The PDK used here is ASAP7 with modified .lib files: the timing, capacitance and power values were changed, while the .lef, .gds and wire RC files are unchanged. All results below are for the modified .lib, and differ from what the original PDK gives.

===== config.mk =====
export PLATFORM = asap7
export DESIGN_NAME = ray_setup_recip_flat
export DESIGN_NICKNAME = d
export VERILOG_FILES = /design/src/rtl/ray_setup_recip_if.sv /design/src/rtl/ray_setup_recip.sv /design/src/flat_wrapper.sv
export SDC_FILE = /design/constraint.sdc
export NUM_CORES = 1
export LEC_CHECK = 0
export BC_NLDM_LIB_FILES = /design/modified/asap7sc7p5t_AO_RVT_FF_nldm_211120.lib /design/modified/asap7sc7p5t_INVBUF_RVT_FF_nldm_220122.lib /design/modified/asap7sc7p5t_OA_RVT_FF_nldm_211120.lib /design/modified/asap7sc7p5t_SIMPLE_RVT_FF_nldm_211120.lib /design/modified/asap7sc7p5t_SEQ_RVT_FF_nldm_220123.lib
export BUFFER_PORTS_ARGS = -buffer_cell BUFx2_ASAP7_75t_R
export CELL_PAD_IN_SITES_DETAIL_PLACEMENT = 1
export CELL_PAD_IN_SITES_GLOBAL_PLACEMENT = 1
export CORE_ASPECT_RATIO = 1.4
export CORE_MARGIN = 2
export CORE_UTILIZATION = 51
export CORNER = BC
export CTS_CLUSTER_DIAMETER = 8
export DETAILED_ROUTE_END_ITERATION = 8
export GPL_TIMING_DRIVEN = 0
export PLACE_DENSITY_LB_ADDON = 0.25
export SLEW_MARGIN = 10
export SYNTH_ARGS = -nofsm -noshare
export SYNTH_HDL_FRONTEND = slang
export SYNTH_SLANG_ARGS = --single-unit

===== constraint.sdc =====
# times in ps, capacitances in fF
create_clock -name clk -period 1020 [get_ports clk]
set_input_delay 51 -clock clk [delete_from_list [all_inputs] [get_ports clk]]
set_output_delay 51 -clock clk [all_outputs]
set_load 1 [all_outputs]

===== src/rtl/ray_setup_recip_if.sv =====
// Ray-setup handshake bundle.
// Upstream side: in_valid/in_ready with tag, origin and direction (Q16.16 signed).
// Downstream side: out_valid/out_ready with tag, origin, inverse direction and
// per-axis zero/saturation flags.
// The block itself uses the slave modport; the environment uses the master modport.
interface ray_setup_recip_if #(
  parameter int W     = 32,
  parameter int TAG_W = 8
);
  logic                    in_valid;
  logic                    in_ready;
  logic        [TAG_W-1:0] in_tag;
  logic signed [W-1:0]     in_ox;
  logic signed [W-1:0]     in_oy;
  logic signed [W-1:0]     in_oz;
  logic signed [W-1:0]     in_dx;
  logic signed [W-1:0]     in_dy;
  logic signed [W-1:0]     in_dz;

  logic                    out_valid;
  logic                    out_ready;
  logic        [TAG_W-1:0] out_tag;
  logic signed [W-1:0]     out_ox;
  logic signed [W-1:0]     out_oy;
  logic signed [W-1:0]     out_oz;
  logic signed [W-1:0]     out_inv_dx;
  logic signed [W-1:0]     out_inv_dy;
  logic signed [W-1:0]     out_inv_dz;
  logic        [2:0]       out_zero;
  logic        [2:0]       out_sat;

  modport master (
    output in_valid, in_tag, in_ox, in_oy, in_oz, in_dx, in_dy, in_dz, out_ready,
    input  in_ready, out_valid, out_tag, out_ox, out_oy, out_oz,
           out_inv_dx, out_inv_dy, out_inv_dz, out_zero, out_sat
  );

  modport slave (
    input  in_valid, in_tag, in_ox, in_oy, in_oz, in_dx, in_dy, in_dz, out_ready,
    output in_ready, out_valid, out_tag, out_ox, out_oy, out_oz,
           out_inv_dx, out_inv_dy, out_inv_dz, out_zero, out_sat
  );
endinterface


===== src/rtl/ray_setup_recip.sv =====
// Ray setup ahead of the AABB slab test.
// Takes one ray (tag, origin, direction) per transaction and produces the
// per-axis reciprocal of the direction in Q16.16, so the slab test only multiplies.
// Three restoring dividers (one per axis) run in lockstep, one quotient bit per
// cycle, 33 iterations for floor(2^32 / |d|).
// Ports:
//   clk   - clock
//   rst_n - synchronous active-low reset; discards any ray in flight
//   rs    - ray_setup_recip_if.slave: in_* ray input with in_valid/in_ready,
//           out_* result with out_valid/out_ready, out_zero/out_sat flags
//           (bit0=x, bit1=y, bit2=z)
module ray_setup_recip #(
  parameter int W     = 32,
  parameter int FRAC  = 16,
  parameter int TAG_W = 8
) (
  input  logic                clk,
  input  logic                rst_n,
  ray_setup_recip_if.slave    rs
);

  localparam int           QW      = W + 1;
  localparam logic [5:0]   LAST_IT = 6'(2 * FRAC);
  localparam logic [W-1:0] MAX_POS = {1'b0, {(W-1){1'b1}}};

  typedef enum logic [1:0] {IDLE, DIV, HOLD} state_t;

  // Unsigned magnitude; the most negative value wraps to 2^(W-1), which is
  // exactly its magnitude when read as unsigned.
  function automatic logic [W-1:0] mag_of(input logic signed [W-1:0] d);
    logic [W-1:0] u;
    u = d;
    return d[W-1] ? (~u + 1'b1) : u;
  endfunction

  function automatic logic recip_sat(input logic [QW-1:0] q, input logic zero);
    return zero || (q > {1'b0, MAX_POS});
  endfunction

  // Clamp the magnitude first, then apply the sign, so negative saturation
  // lands on -MAX_POS rather than the most negative code.
  function automatic logic signed [W-1:0] recip_value(input logic [QW-1:0] q,
                                                      input logic zero,
                                                      input logic neg);
    logic [W-1:0] m;
    m = recip_sat(q, zero) ? MAX_POS : q[W-1:0];
    return neg ? $signed(~m + 1'b1) : $signed(m);
  endfunction

  state_t state_q, state_d;
  logic [5:0] iter_q;
  logic       out_valid_q;
  logic       accept, last, release_hold;

  logic signed [W-1:0] in_d [3];

  logic        [TAG_W-1:0] tag_p0;
  logic signed [W-1:0]     ox_p0, oy_p0, oz_p0;
  logic        [W-1:0]     n_p0 [3];
  logic        [2:0]       neg_p0;
  logic        [2:0]       zero_p0;

  logic [W-1:0]  rem_p1 [3];
  logic [W-1:0]  quo_p1 [3];
  logic [W:0]    trial  [3];
  logic          ge     [3];
  logic [W-1:0]  rem_d  [3];
  logic [QW-1:0] quo_d  [3];

  logic signed [W-1:0] inv_p2 [3];
  logic        [2:0]   zero_p2;
  logic        [2:0]   sat_p2;

  assign in_d[0] = rs.in_dx;
  assign in_d[1] = rs.in_dy;
  assign in_d[2] = rs.in_dz;

  always_ff @(posedge clk) begin
    if (!rst_n) begin
      state_q     <= IDLE;
      iter_q      <= '0;
      out_valid_q <= 1'b0;
    end else begin
      state_q <= state_d;
      if (accept) begin
        iter_q <= '0;
      end else if (state_q == DIV) begin
        iter_q <= iter_q + 1'b1;
      end
      if (last) begin
        out_valid_q <= 1'b1;
      end else if (release_hold) begin
        out_valid_q <= 1'b0;
      end
    end
  end

  always_comb begin
    state_d      = state_q;
    accept       = 1'b0;
    last         = 1'b0;
    release_hold = 1'b0;
    case (state_q)
      IDLE: begin
        if (rs.in_valid) begin
          accept  = 1'b1;
          state_d = DIV;
        end
      end
      DIV: begin
        if (iter_q == LAST_IT) begin
          last    = 1'b1;
          state_d = HOLD;
        end
      end
      HOLD: begin
        if (rs.out_ready) begin
          release_hold = 1'b1;
          state_d      = IDLE;
        end
      end
      default: state_d = IDLE;
    endcase
  end

  // Restoring step: the dividend 2^32 contributes a single 1 on the first
  // iteration and zeros afterwards. The remainder stays below |d| <= 2^31.
  always_comb begin
    for (int a = 0; a < 3; a++) begin
      trial[a] = {rem_p1[a], iter_q == 6'd0};
      ge[a]    = trial[a] >= {1'b0, n_p0[a]};
      rem_d[a] = ge[a] ? W'(trial[a] - {1'b0, n_p0[a]}) : trial[a][W-1:0];
      quo_d[a] = {quo_p1[a], ge[a]};
    end
  end

  always_ff @(posedge clk) begin
    if (!rst_n) begin
      tag_p0  <= '0;
      ox_p0   <= '0;
      oy_p0   <= '0;
      oz_p0   <= '0;
      neg_p0  <= '0;
      zero_p0 <= '0;
      zero_p2 <= '0;
      sat_p2  <= '0;
      for (int a = 0; a < 3; a++) begin
        n_p0[a]   <= '0;
        rem_p1[a] <= '0;
        quo_p1[a] <= '0;
        inv_p2[a] <= '0;
      end
    end else begin
      // p0: capture ray on accept
      if (accept) begin
        tag_p0 <= rs.in_tag;
        ox_p0  <= rs.in_ox;
        oy_p0  <= rs.in_oy;
        oz_p0  <= rs.in_oz;
        for (int a = 0; a < 3; a++) begin
          n_p0[a]    <= mag_of(in_d[a]);
          neg_p0[a]  <= in_d[a][W-1];
          zero_p0[a] <= (in_d[a] == '0);
          rem_p1[a]  <= '0;
          quo_p1[a]  <= '0;
        end
      end
      // p1: one quotient bit per axis per cycle
      if (state_q == DIV) begin
        for (int a = 0; a < 3; a++) begin
          rem_p1[a] <= rem_d[a];
          quo_p1[a] <= quo_d[a][W-1:0];
        end
      end
      // p2: saturate, sign and register the result on the final iteration
      if (last) begin
        zero_p2 <= zero_p0;
        for (int a = 0; a < 3; a++) begin
          inv_p2[a] <= recip_value(quo_d[a], zero_p0[a], neg_p0[a]);
          sat_p2[a] <= recip_sat(quo_d[a], zero_p0[a]);
        end
      end
    end
  end

  assign rs.in_ready   = (state_q == IDLE);
  assign rs.out_valid  = out_valid_q;
  assign rs.out_tag    = tag_p0;
  assign rs.out_ox     = ox_p0;
  assign rs.out_oy     = oy_p0;
  assign rs.out_oz     = oz_p0;
  assign rs.out_inv_dx = inv_p2[0];
  assign rs.out_inv_dy = inv_p2[1];
  assign rs.out_inv_dz = inv_p2[2];
  assign rs.out_zero   = zero_p2;
  assign rs.out_sat    = sat_p2;

endmodule


===== src/flat_wrapper.sv =====
// flat-port wrapper written by rule: the top's interface ports become plain ports
module ray_setup_recip_flat 
#(
  parameter int W     = 32,
  parameter int FRAC  = 16,
  parameter int TAG_W = 8
)
  (clk, rst_n, rs_in_valid, rs_in_tag, rs_in_ox, rs_in_oy, rs_in_oz, rs_in_dx, rs_in_dy, rs_in_dz, rs_out_ready, rs_in_ready, rs_out_valid, rs_out_tag, rs_out_ox, rs_out_oy, rs_out_oz, rs_out_inv_dx, rs_out_inv_dy, rs_out_inv_dz, rs_out_zero, rs_out_sat);
  ray_setup_recip_if #(.W(W), .TAG_W(TAG_W)) rs_i ();
  input  logic clk;
  input  logic rst_n;
  input wire logic [$bits(rs_i.in_valid)-1:0] rs_in_valid;
  input wire logic [$bits(rs_i.in_tag)-1:0] rs_in_tag;
  input wire logic [$bits(rs_i.in_ox)-1:0] rs_in_ox;
  input wire logic [$bits(rs_i.in_oy)-1:0] rs_in_oy;
  input wire logic [$bits(rs_i.in_oz)-1:0] rs_in_oz;
  input wire logic [$bits(rs_i.in_dx)-1:0] rs_in_dx;
  input wire logic [$bits(rs_i.in_dy)-1:0] rs_in_dy;
  input wire logic [$bits(rs_i.in_dz)-1:0] rs_in_dz;
  input wire logic [$bits(rs_i.out_ready)-1:0] rs_out_ready;
  output wire logic [$bits(rs_i.in_ready)-1:0] rs_in_ready;
  output wire logic [$bits(rs_i.out_valid)-1:0] rs_out_valid;
  output wire logic [$bits(rs_i.out_tag)-1:0] rs_out_tag;
  output wire logic [$bits(rs_i.out_ox)-1:0] rs_out_ox;
  output wire logic [$bits(rs_i.out_oy)-1:0] rs_out_oy;
  output wire logic [$bits(rs_i.out_oz)-1:0] rs_out_oz;
  output wire logic [$bits(rs_i.out_inv_dx)-1:0] rs_out_inv_dx;
  output wire logic [$bits(rs_i.out_inv_dy)-1:0] rs_out_inv_dy;
  output wire logic [$bits(rs_i.out_inv_dz)-1:0] rs_out_inv_dz;
  output wire logic [$bits(rs_i.out_zero)-1:0] rs_out_zero;
  output wire logic [$bits(rs_i.out_sat)-1:0] rs_out_sat;
  assign rs_i.in_valid = rs_in_valid;
  assign rs_i.in_tag = rs_in_tag;
  assign rs_i.in_ox = rs_in_ox;
  assign rs_i.in_oy = rs_in_oy;
  assign rs_i.in_oz = rs_in_oz;
  assign rs_i.in_dx = rs_in_dx;
  assign rs_i.in_dy = rs_in_dy;
  assign rs_i.in_dz = rs_in_dz;
  assign rs_i.out_ready = rs_out_ready;
  assign rs_in_ready = rs_i.in_ready;
  assign rs_out_valid = rs_i.out_valid;
  assign rs_out_tag = rs_i.out_tag;
  assign rs_out_ox = rs_i.out_ox;
  assign rs_out_oy = rs_i.out_oy;
  assign rs_out_oz = rs_i.out_oz;
  assign rs_out_inv_dx = rs_i.out_inv_dx;
  assign rs_out_inv_dy = rs_i.out_inv_dy;
  assign rs_out_inv_dz = rs_i.out_inv_dz;
  assign rs_out_zero = rs_i.out_zero;
  assign rs_out_sat = rs_i.out_sat;
  ray_setup_recip #(.W(W), .FRAC(FRAC), .TAG_W(TAG_W)) u_core (.clk(clk), .rst_n(rst_n), .rs(rs_i));
endmodule

===== asap7_excerpts/config.mk =====
# From asap7/config.mk (excerpt)
# The design's config.mk overrides what is set with ?=.
export DONT_USE_CELLS          = *x1p*_ASAP7* *xp*_ASAP7*
export DONT_USE_CELLS          += SDF* ICG*
export IO_PLACER_H             ?= M4
export IO_PLACER_V             ?= M5
export MIN_ROUTING_LAYER       ?= M2
export MIN_CLK_ROUTING_LAYER   ?= M4
export MAX_ROUTING_LAYER       ?= M7

===== asap7_excerpts/tech.lef =====
# From asap7/lef/asap7_tech_1x_201209.lef (excerpt)
LAYER M2
  TYPE ROUTING ;
  DIRECTION HORIZONTAL ;
  WIDTH 0.018 ;
  PITCH 0.045 0.036 ;
END M2
LAYER M3
  TYPE ROUTING ;
  DIRECTION VERTICAL ;
  PITCH 0.036 ;
  WIDTH 0.018 ;
END M3
LAYER M4
  TYPE ROUTING ;
  DIRECTION HORIZONTAL ;
  PITCH 0.048 ;
  WIDTH 0.024 ;
END M4
LAYER M5
  TYPE ROUTING ;
  DIRECTION VERTICAL ;
  PITCH 0.048 ;
  WIDTH 0.024 ;
END M5
LAYER M6
  TYPE ROUTING ;
  DIRECTION HORIZONTAL ;
  PITCH 0.064 ;
  WIDTH 0.032 ;
END M6
LAYER M7
  TYPE ROUTING ;
  DIRECTION VERTICAL ;
  PITCH 0.064 ;
  WIDTH 0.032 ;
  TYPE ROUTING ;
  DIRECTION VERTICAL ;
END M7
# From asap7/lef/asap7sc7p5t_28_R_1x_220121a.lef (excerpt)
SITE asap7sc7p5t
  CLASS CORE ;
  SIZE 0.054 BY 0.270 ;
END asap7sc7p5t

===== asap7_excerpts/setRC.tcl =====
# From asap7/setRC.tcl (excerpt)
# kohm/um and fF/um, for estimates until the routed wires are extracted.
set_layer_rc -layer M2 -resistance 4.62311E-02 -capacitance 1.84542E-01
set_layer_rc -layer M3 -resistance 3.63251E-02 -capacitance 1.53955E-01
set_layer_rc -layer M4 -resistance 2.03083E-02 -capacitance 1.89434E-01
set_layer_rc -layer M5 -resistance 1.93005E-02 -capacitance 1.71593E-01
set_layer_rc -layer M6 -resistance 1.18619E-02 -capacitance 1.76146E-01
set_layer_rc -layer M7 -resistance 1.25311E-02 -capacitance 1.47030E-01
set_wire_rc -signal -resistance 3.23151E-02 -capacitance 1.73323E-01
set_wire_rc -clock -resistance 5.13971E-02 -capacitance 1.44549E-01

===== asap7_excerpts/modified/cells.lib =====
/* modified .lib: these are not the original PDK's values */
/* Excerpt of the modified library that the flow read. Cells: for some kinds of gate, the type with
   the most instances after synthesis of the first run. It also covers part of the worst setup path
   after synthesis of the first run. Delay tables are given for some arcs of that path, cut to the
   rows and columns near its slews and loads. Of an arc's conditions, only those that set its delay
   on the path are kept. The other tables are samples, cut to their first index points. All files
   have the units and conditions of the first. Other cells, attributes and tables are omitted. */
/* /design/modified/asap7sc7p5t_AO_RVT_FF_nldm_211120.lib (modified) */
library (asap7sc7p5t_AO_RVT_FF_nldm_211120) {
  delay_model : table_lookup;
  capacitive_load_unit (1,ff);
  leakage_power_unit : "1pW";
  time_unit : "1ps";
  voltage_unit : "1V";
  nom_voltage : 0.77;
  lu_table_template (delay_template_7x7_x1) {
    variable_1 : input_net_transition;
    variable_2 : total_output_net_capacitance;
  }
  cell (AO22x2_ASAP7_75t_R) {
    area : 0.1458;
    pin (Y) {
      direction : output;
      function : "(A1 * A2) + (B1 * B2)";
      timing () {
        related_pin : "B1";
        timing_sense : positive_unate;
        timing_type : combinational;
        when : "(!A1 * A2 * B2)";
        cell_fall (delay_template_7x7_x1) {
          index_1 ("5, 10");
          index_2 ("1.44, 2.88");
          values ( \
            "29.0131, 32.9006", \
            "31.1932, 35.08" \
          );
        }
      }
    }
    pin (A1) {
      direction : input;
      capacitance : 0.664337;
    }
    pin (A2) {
      direction : input;
      capacitance : 0.722034;
    }
    pin (B1) {
      direction : input;
      capacitance : 0.706882;
    }
    pin (B2) {
      direction : input;
      capacitance : 0.752569;
    }
  }
  cell (AO32x1_ASAP7_75t_R) {
    area : 0.11664;
    leakage_power () {
      value : 78.6178;
    }
    pin (Y) {
      direction : output;
      function : "(A1 * A2 * A3) + (B1 * B2)";
    }
    pin (A1) {
      direction : input;
      capacitance : 0.644882;
    }
    pin (A2) {
      direction : input;
      capacitance : 0.544895;
    }
    pin (A3) {
      direction : input;
      capacitance : 0.60024;
    }
    pin (B1) {
      direction : input;
      capacitance : 0.563654;
    }
    pin (B2) {
      direction : input;
      capacitance : 0.513983;
    }
  }
}
/* /design/modified/asap7sc7p5t_INVBUF_RVT_FF_nldm_220122.lib (modified) */
library (asap7sc7p5t_INVBUF_RVT_FF_nldm_211120) {
  lu_table_template (delay_template_7x7_x1) {
    variable_1 : input_net_transition;
    variable_2 : total_output_net_capacitance;
  }
  cell (BUFx2_ASAP7_75t_R) {
    area : 0.0729;
    leakage_power () {
      value : 84.3692;
    }
    pin (Y) {
      direction : output;
      function : "A";
      timing () {
        related_pin : "A";
        timing_sense : positive_unate;
        timing_type : combinational;
        cell_rise (delay_template_7x7_x1) {
          index_1 ("5, 10, 20");
          index_2 ("1.44, 2.88");
          values ( \
            "11.8064, 13.9341", \
            "13.225, 15.3473", \
            "15.7391, 17.8482" \
          );
        }
      }
    }
    pin (A) {
      direction : input;
      capacitance : 0.461634;
    }
  }
  cell (INVx1_ASAP7_75t_R) {
    area : 0.04374;
    leakage_power () {
      value : 48.272;
    }
    pin (Y) {
      direction : output;
      function : "!A";
      timing () {
        related_pin : "A";
        timing_sense : negative_unate;
        timing_type : combinational;
        cell_rise (delay_template_7x7_x1) {
          index_1 ("5, 10, 20");
          index_2 ("0.72, 1.44, 2.88");
          values ( \
            "8.59726, 11.8663, 18.2675", \
            "11.0438, 14.6499, 21.0223", \
            "14.5062, 19.2962, 26.8441" \
          );
        }
      }
    }
    pin (A) {
      direction : input;
      capacitance : 0.683716;
    }
  }
}
/* /design/modified/asap7sc7p5t_OA_RVT_FF_nldm_211120.lib (modified) */
library (asap7sc7p5t_OA_RVT_FF_nldm_211120) {
  lu_table_template (delay_template_7x7_x1) {
    variable_1 : input_net_transition;
    variable_2 : total_output_net_capacitance;
  }
  power_lut_template (power_template_7x7_x1) {
    variable_1 : input_transition_time;
    variable_2 : total_output_net_capacitance;
  }
  cell (OAI22x1_ASAP7_75t_R) {
    area : 0.1458;
    leakage_power () {
      value : 114.074;
    }
    pin (Y) {
      direction : output;
      function : "(!A1 * !A2) + (!B1 * !B2)";
      timing () {
        related_pin : "A1";
        timing_sense : negative_unate;
        timing_type : combinational;
        cell_rise (delay_template_7x7_x1) {
          index_1 ("5, 10, 20");
          index_2 ("0.72, 1.44");
          values ( \
            "8.08201, 10.2416", \
            "9.27554, 11.4288", \
            "11.0225, 13.5678" \
          );
        }
      }
      internal_power () {
        related_pin : "B2";
        when : "(!A1 * A2 * !B1)";
        rise_power (power_template_7x7_x1) {
          index_1 ("5, 10, 20");
          index_2 ("0.72, 1.44");
          values ( \
            "0.43856, 0.439724", \
            "0.431045, 0.431404", \
            "0.429689, 0.43056" \
          );
        }
      }
    }
    pin (A1) {
      direction : input;
      capacitance : 1.37729;
    }
    pin (A2) {
      direction : input;
      capacitance : 1.53547;
    }
    pin (B1) {
      direction : input;
      capacitance : 1.27005;
    }
    pin (B2) {
      direction : input;
      capacitance : 1.43665;
    }
  }
}
/* /design/modified/asap7sc7p5t_SIMPLE_RVT_FF_nldm_211120.lib (modified) */
library (asap7sc7p5t_SIMPLE_RVT_FF_nldm_250407) {
  lu_table_template (delay_template_7x7) {
    variable_1 : input_net_transition;
    variable_2 : total_output_net_capacitance;
  }
  power_lut_template (power_template_7x7) {
    variable_1 : input_transition_time;
    variable_2 : total_output_net_capacitance;
  }
  cell (AND2x2_ASAP7_75t_R) {
    area : 0.08748;
    cell_leakage_power : 169.984;
    leakage_power () {
      value : 169.984;
    }
    pin (Y) {
      direction : output;
      function : "(A * B)";
      timing () {
        related_pin : "A";
        timing_sense : positive_unate;
        timing_type : combinational;
        cell_rise (delay_template_7x7) {
          index_1 ("5, 10");
          index_2 ("1.44, 2.88, 5.76");
          values ( \
            "23.7489, 27.8154, 34.8302", \
            "25.334, 29.3967, 36.4022" \
          );
        }
      }
    }
    pin (A) {
      direction : input;
      capacitance : 0.644701;
    }
    pin (B) {
      direction : input;
      capacitance : 0.657793;
    }
  }
  cell (MAJx2_ASAP7_75t_R) {
    area : 0.13122;
    cell_leakage_power : 206.517;
    leakage_power () {
      value : 206.517;
    }
    pin (Y) {
      direction : output;
      function : "(A * B) + (A * C) + (B * C)";
      timing () {
        related_pin : "A";
        timing_sense : positive_unate;
        timing_type : combinational;
        cell_rise (delay_template_7x7) {
          index_1 ("5, 10");
          index_2 ("1.44, 2.88, 5.76");
          values ( \
            "17.918, 20.6902, 25.4325", \
            "19.4753, 22.2432, 26.974" \
          );
        }
      }
    }
    pin (A) {
      direction : input;
      capacitance : 0.613883;
    }
    pin (B) {
      direction : input;
      capacitance : 1.16315;
    }
    pin (C) {
      direction : input;
      capacitance : 1.00167;
    }
  }
  cell (NAND2x1_ASAP7_75t_R) {
    area : 0.08748;
    cell_leakage_power : 68.6414;
    leakage_power () {
      value : 68.6414;
    }
    pin (Y) {
      direction : output;
      function : "(!A) + (!B)";
      timing () {
        related_pin : "B";
        timing_sense : negative_unate;
        timing_type : combinational;
        cell_rise (delay_template_7x7) {
          index_1 ("20, 40, 80");
          index_2 ("0.72, 1.44");
          values ( \
            "14.1651, 18.1044", \
            "18.7949, 23.9559", \
            "25.7319, 32.5276" \
          );
        }
      }
    }
    pin (A) {
      direction : input;
      capacitance : 0.960292;
    }
    pin (B) {
      direction : input;
      capacitance : 0.961689;
    }
  }
  cell (NOR2x1_ASAP7_75t_R) {
    area : 0.08748;
    cell_leakage_power : 78.9014;
    leakage_power () {
      value : 78.9014;
    }
    pin (Y) {
      direction : output;
      function : "(!A * !B)";
      timing () {
        related_pin : "A";
        timing_sense : negative_unate;
        timing_type : combinational;
        cell_rise (delay_template_7x7) {
          index_1 ("5, 10, 20");
          index_2 ("0.72, 1.44");
          values ( \
            "11.395, 14.5675", \
            "13.4417, 16.7155", \
            "16.0786, 19.9819" \
          );
        }
      }
    }
    pin (A) {
      direction : input;
      capacitance : 1.19838;
    }
    pin (B) {
      direction : input;
      capacitance : 1.21461;
    }
  }
  cell (OR3x1_ASAP7_75t_R) {
    area : 0.08748;
    cell_leakage_power : 141.245;
    leakage_power () {
      value : 141.245;
    }
    pin (Y) {
      direction : output;
      function : "(A) + (B) + (C)";
      timing () {
        related_pin : "C";
        timing_sense : positive_unate;
        timing_type : combinational;
        cell_fall (delay_template_7x7) {
          index_1 ("10, 20, 40");
          index_2 ("1.44, 2.88");
          values ( \
            "32.2461, 38.165", \
            "34.5964, 40.5181", \
            "38.2596, 44.3523" \
          );
        }
      }
    }
    pin (A) {
      direction : input;
      capacitance : 0.745212;
    }
    pin (B) {
      direction : input;
      capacitance : 0.699033;
    }
    pin (C) {
      direction : input;
      capacitance : 0.736746;
    }
  }
  cell (OR4x1_ASAP7_75t_R) {
    area : 0.10206;
    pin (Y) {
      direction : output;
      function : "(A) + (B) + (C) + (D)";
      timing () {
        related_pin : "C";
        timing_sense : positive_unate;
        timing_type : combinational;
        cell_fall (delay_template_7x7) {
          index_1 ("20, 40");
          index_2 ("1.44, 2.88");
          values ( \
            "42.4463, 48.9932", \
            "46.7324, 53.3613" \
          );
        }
      }
      timing () {
        related_pin : "D";
        timing_sense : positive_unate;
        timing_type : combinational;
        cell_fall (delay_template_7x7) {
          index_1 ("10, 20, 40");
          index_2 ("0.72, 1.44, 2.88, 5.76");
          values ( \
            "36.5186, 40.5157, 47.0515, 58.0643", \
            "38.6123, 42.6203, 49.1558, 60.1486", \
            "41.9157, 46.0089, 52.6386, 63.7252" \
          );
        }
      }
    }
    pin (A) {
      direction : input;
      capacitance : 0.7489;
    }
    pin (B) {
      direction : input;
      capacitance : 0.699555;
    }
    pin (C) {
      direction : input;
      capacitance : 0.698061;
    }
    pin (D) {
      direction : input;
      capacitance : 0.718705;
    }
  }
  cell (OR5x1_ASAP7_75t_R) {
    area : 0.11664;
    pin (Y) {
      direction : output;
      function : "(A) + (B) + (C) + (D) + (E)";
      timing () {
        related_pin : "E";
        timing_sense : positive_unate;
        timing_type : combinational;
        cell_fall (delay_template_7x7) {
          index_1 ("5, 10, 20, 40");
          index_2 ("0.72, 1.44, 2.88, 5.76");
          values ( \
            "43.7965, 48.2099, 55.3706, 67.1869", \
            "44.958, 49.3604, 56.5363, 68.3437", \
            "46.9796, 51.3855, 58.5514, 70.3411", \
            "50.2846, 54.7111, 61.8843, 73.718" \
          );
        }
      }
    }
    pin (A) {
      direction : input;
      capacitance : 0.646768;
    }
    pin (B) {
      direction : input;
      capacitance : 0.595625;
    }
    pin (C) {
      direction : input;
      capacitance : 0.59334;
    }
    pin (D) {
      direction : input;
      capacitance : 0.593803;
    }
    pin (E) {
      direction : input;
      capacitance : 0.64028;
    }
  }
  cell (XNOR2x2_ASAP7_75t_R) {
    area : 0.16038;
    cell_leakage_power : 186.782;
    leakage_power () {
      value : 186.782;
    }
    pin (Y) {
      direction : output;
      function : "(A * B) + (!A * !B)";
      timing () {
        related_pin : "B";
        timing_sense : negative_unate;
        timing_type : combinational;
        when : "!A";
        cell_fall (delay_template_7x7) {
          index_1 ("20, 40, 80");
          index_2 ("1.44, 2.88");
          values ( \
            "39.0153, 42.6684", \
            "42.7418, 46.3614", \
            "47.9582, 51.5504" \
          );
        }
      }
      internal_power () {
        related_pin : "B";
        rise_power (power_template_7x7) {
          index_1 ("5, 10, 20");
          index_2 ("1.44, 2.88");
          values ( \
            "1.02501, 1.04118", \
            "1.01522, 1.03042", \
            "1.00928, 1.02479" \
          );
        }
      }
    }
    pin (A) {
      direction : input;
      capacitance : 1.14717;
    }
    pin (B) {
      direction : input;
      capacitance : 1.0752;
    }
  }
}
/* /design/modified/asap7sc7p5t_SEQ_RVT_FF_nldm_220123.lib (modified) */
library (asap7sc7p5t_SEQ_RVT_FF_nldm_220123) {
  lu_table_template (delay_template_7x7) {
    variable_1 : input_net_transition;
    variable_2 : total_output_net_capacitance;
  }
  power_lut_template (passive_power_template_7x1) {
    variable_1 : input_transition_time;
  }
  cell (DFFHQNx1_ASAP7_75t_R) {
    area : 0.2916;
    leakage_power () {
      value : 146.177;
    }
    pin (QN) {
      direction : output;
      function : "IQN";
      timing () {
        related_pin : "CLK";
        timing_sense : non_unate;
        timing_type : rising_edge;
        cell_rise (delay_template_7x7) {
          index_1 ("5, 10, 20");
          index_2 ("0.72, 1.44");
          values ( \
            "38.4806, 42.2783", \
            "40.2737, 44.026", \
            "43.1965, 46.9965" \
          );
        }
      }
    }
    pin (CLK) {
      direction : input;
      capacitance : 0.605532;
      internal_power () {
        when : "(!D * !QN)";
        fall_power (passive_power_template_7x1) {
          index_1 ("5, 10, 20");
          values ( \
            "0.510957, 0.506832, 0.503161" \
          );
        }
      }
    }
    pin (D) {
      direction : input;
      capacitance : 0.720766;
    }
    ff (IQN,IQNN) {
      clocked_on : "CLK";
      next_state : "!D";
    }
  }
}

# results with the modified .lib
* Use of the excerpt's cells after synthesis of the first run
** Instances and area
- DFFHQNx1 :: count 509, area of all instances 148.424 um^2
- INVx1 :: count 385, area of all instances 16.840 um^2
- XNOR2x2 :: count 342, area of all instances 54.850 um^2
- BUFx2 :: count 335, area of all instances 24.422 um^2
- AND2x2 :: count 249, area of all instances 21.783 um^2
- AO32x1 :: count 180, area of all instances 20.995 um^2
- OAI22x1 :: count 172, area of all instances 25.078 um^2
- NAND2x1 :: count 148, area of all instances 12.947 um^2
- OR3x1 :: count 105, area of all instances 9.185 um^2
- MAJx2 :: count 42, area of all instances 5.511 um^2
- NOR2x1 :: count 37, area of all instances 3.237 um^2
- OR4x1 :: count 19, area of all instances 1.939 um^2
- OR5x1 :: count 10, area of all instances 1.166 um^2
- AO22x2 :: count 1, area of all instances 0.146 um^2
- other types (26) :: count 921, area of all instances 104.845 um^2
- all cells :: count 3455, area of all instances 451.368 um^2

* Slew, load and delay along the worst setup path after synthesis of the first run
OpenSTA, ideal clock, no wires.
** Start of the path
- Kind :: input port to flip-flop
- Input arrival :: 51.0 ps
** Arcs
- OR5x1 :: pins E to Y, edge in and out fall to fall, input slew 0.0 ps, load 3.08 fF, arc delay 55.0 ps
- OR5x1 :: pins E to Y, edge in and out fall to fall, input slew 32.8 ps, load 2.86 fF, arc delay 60.6 ps
- OR4x1 :: pins D to Y, edge in and out fall to fall, input slew 31.4 ps, load 1.39 fF, arc delay 44.3 ps
- OR3x1 :: pins C to Y, edge in and out fall to fall, input slew 19.0 ps, load 2.86 fF, arc delay 40.2 ps
- OR4x1 :: pins D to Y, edge in and out fall to fall, input slew 26.2 ps, load 1.95 fF, arc delay 46.0 ps
- OR5x1 :: pins E to Y, edge in and out fall to fall, input slew 22.6 ps, load 2.11 fF, arc delay 55.2 ps
- OR4x1 :: pins D to Y, edge in and out fall to fall, input slew 26.1 ps, load 3.49 fF, arc delay 52.6 ps
- OR4x1 :: pins C to Y, edge in and out fall to fall, input slew 32.9 ps, load 2.17 fF, arc delay 48.6 ps
- NAND2x1 :: pins B to Y, edge in and out fall to rise, input slew 24.5 ps, load 1.08 fF, arc delay 17.3 ps
- XNOR2x2 :: pins B to Y, edge in and out rise to fall, input slew 20.6 ps, load 0.70 fF, arc delay 37.2 ps
- AO22x2 :: pins B1 to Y, edge in and out fall to fall, input slew 9.5 ps, load 0.72 fF, arc delay 29.0 ps
** At the end point
- Arrival time :: 537.0 ps
- Required time :: 1007.3 ps
- Path slack :: 470.3 ps

# results with the modified .lib
==> qor.txt, run 1 <==
Final Skew -> 7.15 ps
grt total ovfl -> 0
DR WL/cell -> 3.01 µm
Die Y -> 39.2 µm
Gate Count Post-Synth -> 3455
Post-CTS Hold Buffers -> 19
vias in the first global route -> 31811
placed instance count -> 4120
Initial Utilization -> 51.7%
Area Overhead vs Synth -> 12.4%
1st-iter DRT viols -> 711
most common cell after layout, fill and taps aside -> BUFx2
Final Setup Violations -> 0
Leak -> 420 nW
final wirelength -> 12700 µm
dominant cell type by area after synthesis -> DFFHQNx1
Root Buffer -> BUFx8
Post-CTS Setup Repair Bufs -> 0
max-cap violations -> 0
pin count of the biggest net entering global routing -> 23
Post-Syn Area -> 451 µm²
share of cells above drive strength 1 -> 44.1%
final max-slew violation count -> 0
WP data arrival -> 642 ps
register bit count reported by yosys -> 509
crit-path max FO -> 7
global-route wire length before repair -> 18400 µm
Max Freq -> 1710 MHz
Primary FF master, synth -> DFFHQNx1
Crit. End Element -> register
Yosys warning count -> 1
part of the Yosys area used for sequential elements -> 32.9%
fin cells -> 4215
total global-route track usage -> 12.7%
asr flop ratio synth -> 0%
clock buffer count from CTS -> 37
Synth area leaders -> DFFHQNx1 (33%), XNOR2x2 (12%), OAI22x1 (5.6%)
Hold Violations, Final -> 0
Post-DP HPWL -> 10000 µm
clk sinks -> 509
Clock transition at path regs -> 14 ps
final period utilization -> 57.3%
Top Ports -> 412
DRC -> 0
min Tclk post-route -> 585 ps
Hold Path Class -> in -> reg
Synth top area share -> 32.9%
most frequent cells in the layout -> BUFx2 (769), DFFHQNx1 (509), INVx1 (385)
Port Buffers -> 407
RSZ-0062 raised after global routing -> false
Tightest Pin Transition -> 122 ps
vias per cell -> 8.09
PD cells -> 8870 nW/µm²
Syn Area/Cell -> 0.131 µm²
CTS resizes -> 0
critical path type -> reg -> reg
Worst Path Required -> 1077 ps
RD Place Congestion -> 0.630
max_slew headroom -> 61.7%
antenna-violating nets left -> 0
Max Buffers Root-to-Sink -> 3
number of iterations in the first detailed-routing pass -> 4
vias -> 34110
final core utilization -> 58.1%
peak supply drop -> 0.00322 V
worst-skew pair later-pin latency -> 66 ps
cell row count -> 129
Die Wd -> 29.1 µm
fin nets -> 4135
core area -> 873 µm²
Ant. Diodes -> 0
post-synthesis cell type count -> 40
die area -> 1140 µm²
CTS H-tree lvls -> 2
status -> finished clean
CP Launch Type -> register
CTS tree -> built
post-synthesis net count -> 3662
Setup TNS Final -> 0 ps
==> final cells by class <==
type                            instances  area, µm²
Timing Repair Buffer                  434       31.6
Sequential cell                       509        148
Buffer                                342       25.1
Clock inverter                         26       4.65
Multi-Input combinational cell       2219        261
Clock buffer                           42       12.1
Tap cell                              258       7.52
Fill cell                            6305        365
Inverter                              385       16.8
==> per-stage QoR <==
stage	worst slack (ps)	power, W	hold slack, ps	area, µm²
final	435	0.00450	4.48	507
after global routing	427	0.00464	0.0782	507
after CTS	443	0.00449	0.0424	507
after detailed placement	416	0.00379	41.6	489
after global placement	419	0.00376	41.5	489
after floorplan	470	0.00340	39.9	451
==> critical path, cell delays in order (launching register included) <==
cell and delay [ps]:
DFFHQNx1 56, AND5x1 69, AND2x2 59, NOR2x1 30, FAx1 35, MAJx2 27, OA211x2 26, OA211x2 31
AO21x1 38, AO21x1 33, AO31x2 31, XOR2x2 37, AND2x2 25, XNOR2x2 36, AO32x1 36
==> final timing paths <==
check | slack (ps) | to | start | cells after the start
setup / recovery | 435 | u_core.rem_p1[0][86] | u_core.iter_q[2] | 14
hold / removal | 4 | u_core.rs.out_oz[19] | rs_in_oz[19] | 2
setup reg to reg | 435 | u_core.rem_p1[0][86] | u_core.iter_q[2] | 14
hold reg to reg | 41 | u_core.inv_p2[0][64] | u_core.inv_p2[0][64] | 1
==> kinds of logic after synthesis <==
kind of cell               synth area share, %
xor gates and xnor gates                  13.9
AOI/OAI and AO/OA                         26.2
buffers and inverters                     9.28
DFF                                       32.9
adders and majority gates                 1.36
and+or+nand+nor                           16.5
==> power by group <==
part / total [W] / internal [W] / switching, W
clock network: 0.000700 / 0.000359 / 0.000341
logic: 0.00311 / 0.00146 / 0.00165
registers: 0.000690 / 0.000625 / 0.0000647
==> cell usage after synthesis (all sizes together), types with 65 or more instances <==
library cell    n
AO32          180
OR3           105
AO22          157
OA211          65
XNOR2         343
BUF           342
OAI22         172
AO21          168
INV           385
AND3          111
OA21           89
AND2          249
NAND2         148
DFFHQN        509
==> layer usage <==
| metal | part of all wire [%] | global-route usage [%] | wire length (µm) |
|---|---|---|---|
| M2 | 34 | 24.4 | 4280 |
| M7 | 0 | 0 | 0 |
| M5 | 3.9 | 3.02 | 490 |
| M4 | 10 | 5.25 | 1320 |
| M3 | 52 | 28.6 | 6600 |
| M6 | 0.063 | 0.0691 | 8 |
==> registers in the layout (all words and copies together), names as in the netlist, 6 cells and up <==
name / flops
u_core.n_p0: 96
u_core.rs.out_oz: 32
u_core.quo_p1: 96
u_core.rs.out_oy: 32
u_core.rs.out_tag: 8
u_core.inv_p2: 96
u_core.rem_p1: 96
u_core.rs.out_ox: 32
u_core.iter_q: 6
Power figures use the tool's default switching activity.
==> run 2, diff against run 1 <==
- CORE_UTILIZATION: 51 -> 47
- clock period: 1020 -> 559 ps (I/O delays scaled with it)
# results with the modified .lib
==> run 2 against run 1 <==
  * Clock power up 86%
  * Sequential power increased by 83%
  * Setup slack got worse by 420 ps
  * Clock skew shrank 0.082 ps
  * Utilization decreased by 1.7 points
  * Flip-flop and latch count did not move
  * Die area is 7.5% higher
  * Hold slack improved by 1.6 ps
  * Non-clock buffer count up 370
  * Largest power group unchanged
==> qor.txt, run 2 (same netlist as run 1, synthesis figures left out) <==
status -> finished clean
CTS tree -> built
1st-iter DRT viols -> 715 (+0.56%)
Min Hold Slack -> 6.05 ps (+1.57 ps)
core area -> 953 µm² (+9.2%)
peak supply drop -> 0.00636 V (+97%)
share of cells above drive strength 1 -> 49.0% (+4.9 points)
most common cell after layout, fill and taps aside -> BUFx2
fin cells -> 4665 (+11%)
critical path type -> reg -> reg
clk sinks -> 509 (unchanged)
grt total ovfl -> 0 (unchanged)
Root Buffer -> BUFx8
clock buffer count from CTS -> 37 (unchanged)
CTS H-tree lvls -> 2 (unchanged)
most frequent cells in the layout -> BUFx2 (1136), DFFHQNx1 (507), INVx1 (385)
die area -> 1230 µm² (+7.5%)
DR WL/cell -> 3.05 µm (+1.3%)
Max Buffers Root-to-Sink -> 3 (unchanged)
overall power -> 0.00834 W (+85%)
DRC -> 0 (unchanged)
max_slew headroom -> 60.6% (-1.1 points)
Tightest Pin Transition -> 126 ps (+3.56 ps)
RSZ-0062 raised after global routing -> false
final wirelength -> 14200 µm (+12%)
Port Buffers -> 407 (unchanged)
Max Freq -> 1840 MHz (+7.6%)
number of iterations in the first detailed-routing pass -> 4 (unchanged)
fin nets -> 4505 (+8.9%)
crit-path max FO -> 7 (unchanged)
Setup TNS Final -> 0 ps (unchanged)
vias per cell -> 7.84 (-3.1%)
max-cap violations -> 0 (unchanged)
Die Y -> 40.7 µm (+3.7%)
Hold Path Class -> in -> reg
Ant. Diodes -> 0 (unchanged)
total global-route track usage -> 13.4% (+0.64 points)
CP Launch Type -> register
Initial Utilization -> 47.4% (-4.3 points)
worst-skew pair later-pin latency -> 66 ps (about the same)
cell row count -> 135 (+4.7%)
FILL cells -> 6875 (+9.0%)
Clock transition at path regs -> 15 ps (about the same)
pin count of the biggest net entering global routing -> 22 (-4.3%)
Area Overhead vs Synth -> 19.0%
Top Ports -> 412 (unchanged)
Leak -> 437 nW (+4.2%)
R2R Setup Slk -> 15 ps (-420 ps)
Final Skew -> 7.07 ps (-0.0819 ps)
Final Setup Violations -> 0 (unchanged)
vias -> 36569 (+7.2%)
Die Wd -> 30.2 µm (+3.6%)
Hold Violations, Final -> 0 (unchanged)
Crit. End Element -> register
vias in the first global route -> 34287 (+7.8%)
PD cells -> 15500 nW/µm² (+75%)
final period utilization -> 97.3% (+40 points)
antenna-violating nets left -> 0 (unchanged)
Post-DP HPWL -> 10000 µm (+0.53%)
WP data arrival -> 603 ps (-39 ps)
RD Place Congestion -> 0.652 (+3.5%)
global-route wire length before repair -> 20600 µm (+12%)
Worst Path Required -> 618 ps (-459 ps)
min Tclk post-route -> 544 ps (-41.2 ps)
placed instance count -> 4200 (+1.9%)
final max-slew violation count -> 0 (unchanged)
final core utilization -> 56.4% (-1.7 points)
run 2: cell count changes in the layout (fill, tap and decap cells not counted), moves of 2 or more:
cell,delta
DFFHQNx1,-2
BUFx5,+4
DFFHQNx2,+2
INVx4,-5
BUFx3,+2
CKINVDCx6p67,-2
BUFx2,+367
INVx6,+2
run 2: final timing paths:
kind | start | to | cells after the start
setup / recovery | u_core.iter_q[4] | u_core.rem_p1[0][90] | 14
hold / removal | rs_in_dy[7] | u_core.n_p0[0][39] | 4
setup reg to reg | u_core.iter_q[4] | u_core.rem_p1[0][90] | 14
hold reg to reg | u_core.inv_p2[0][18] | u_core.inv_p2[0][18] | 1
run 2: layout make-up:
type / instances / area (µm²) / share of cell area [%]
timing repair buffer: 804 / 58.7 / 10.9
inverter: 385 / 16.8 / 3.13
clock inverter: 22 / 4.39 / 0.817
buffer: 342 / 25.1 / 4.67
multi-input combinational: 2219 / 261 / 48.6
clock buffer: 46 / 12.6 / 2.34
sequential: 509 / 148 / 27.6
tap: 338 / 9.86 / 1.83
run 2: critical path, cell delays in order (launching register included):
cell and delay, ps:
DFFHQNx1 53, AND5x2 58, AND2x4 39, NOR2x2 22
FAx1 35, MAJx2 27, OA211x2 26, OA211x2 31
AO211x2 40, AO31x2 40, OA21x2 29, OR3x1 20
AND3x1 32, XNOR2x2 38, AO32x1 36
run 2: timing repair:
item,4_1_cts,5_1_grt
endpoints found under the setup margin,11,5
resized for setup,3,5
hold buffers,395,0
setup buffers,1,1
pin swaps,0,2
endpoints found under the hold margin,172,0
run 2: per-layer routing:
layer	vias up	routed length (µm)	GRT usage [%]
M3	2203	7400	30.0
M5	4	395	2.48
M1	13661	-	-
M2	20383	4830	26.5
M4	318	1600	5.26
M6	0	3	0
M7	-	0	0
run 2: per-stage QoR:
step / worst slack (ps) / area, µm²
2_1_floorplan: 25.0 / 451
3_3_place_gp: -20.5 / 491
3_5_place_dp: -22.5 / 491
4_1_cts: 8.43 / 537
5_1_grt: 3.31 / 537
6_report: 15.3 / 537
run 2: power by group:
part | internal, W | total (W) | switching (W)
clock network | 0.000674 | 0.00130 | 0.000624
registers | 0.00114 | 0.00126 | 0.000122
logic | 0.00272 | 0.00578 | 0.00306
total | 0.00454 | 0.00834 | 0.00380
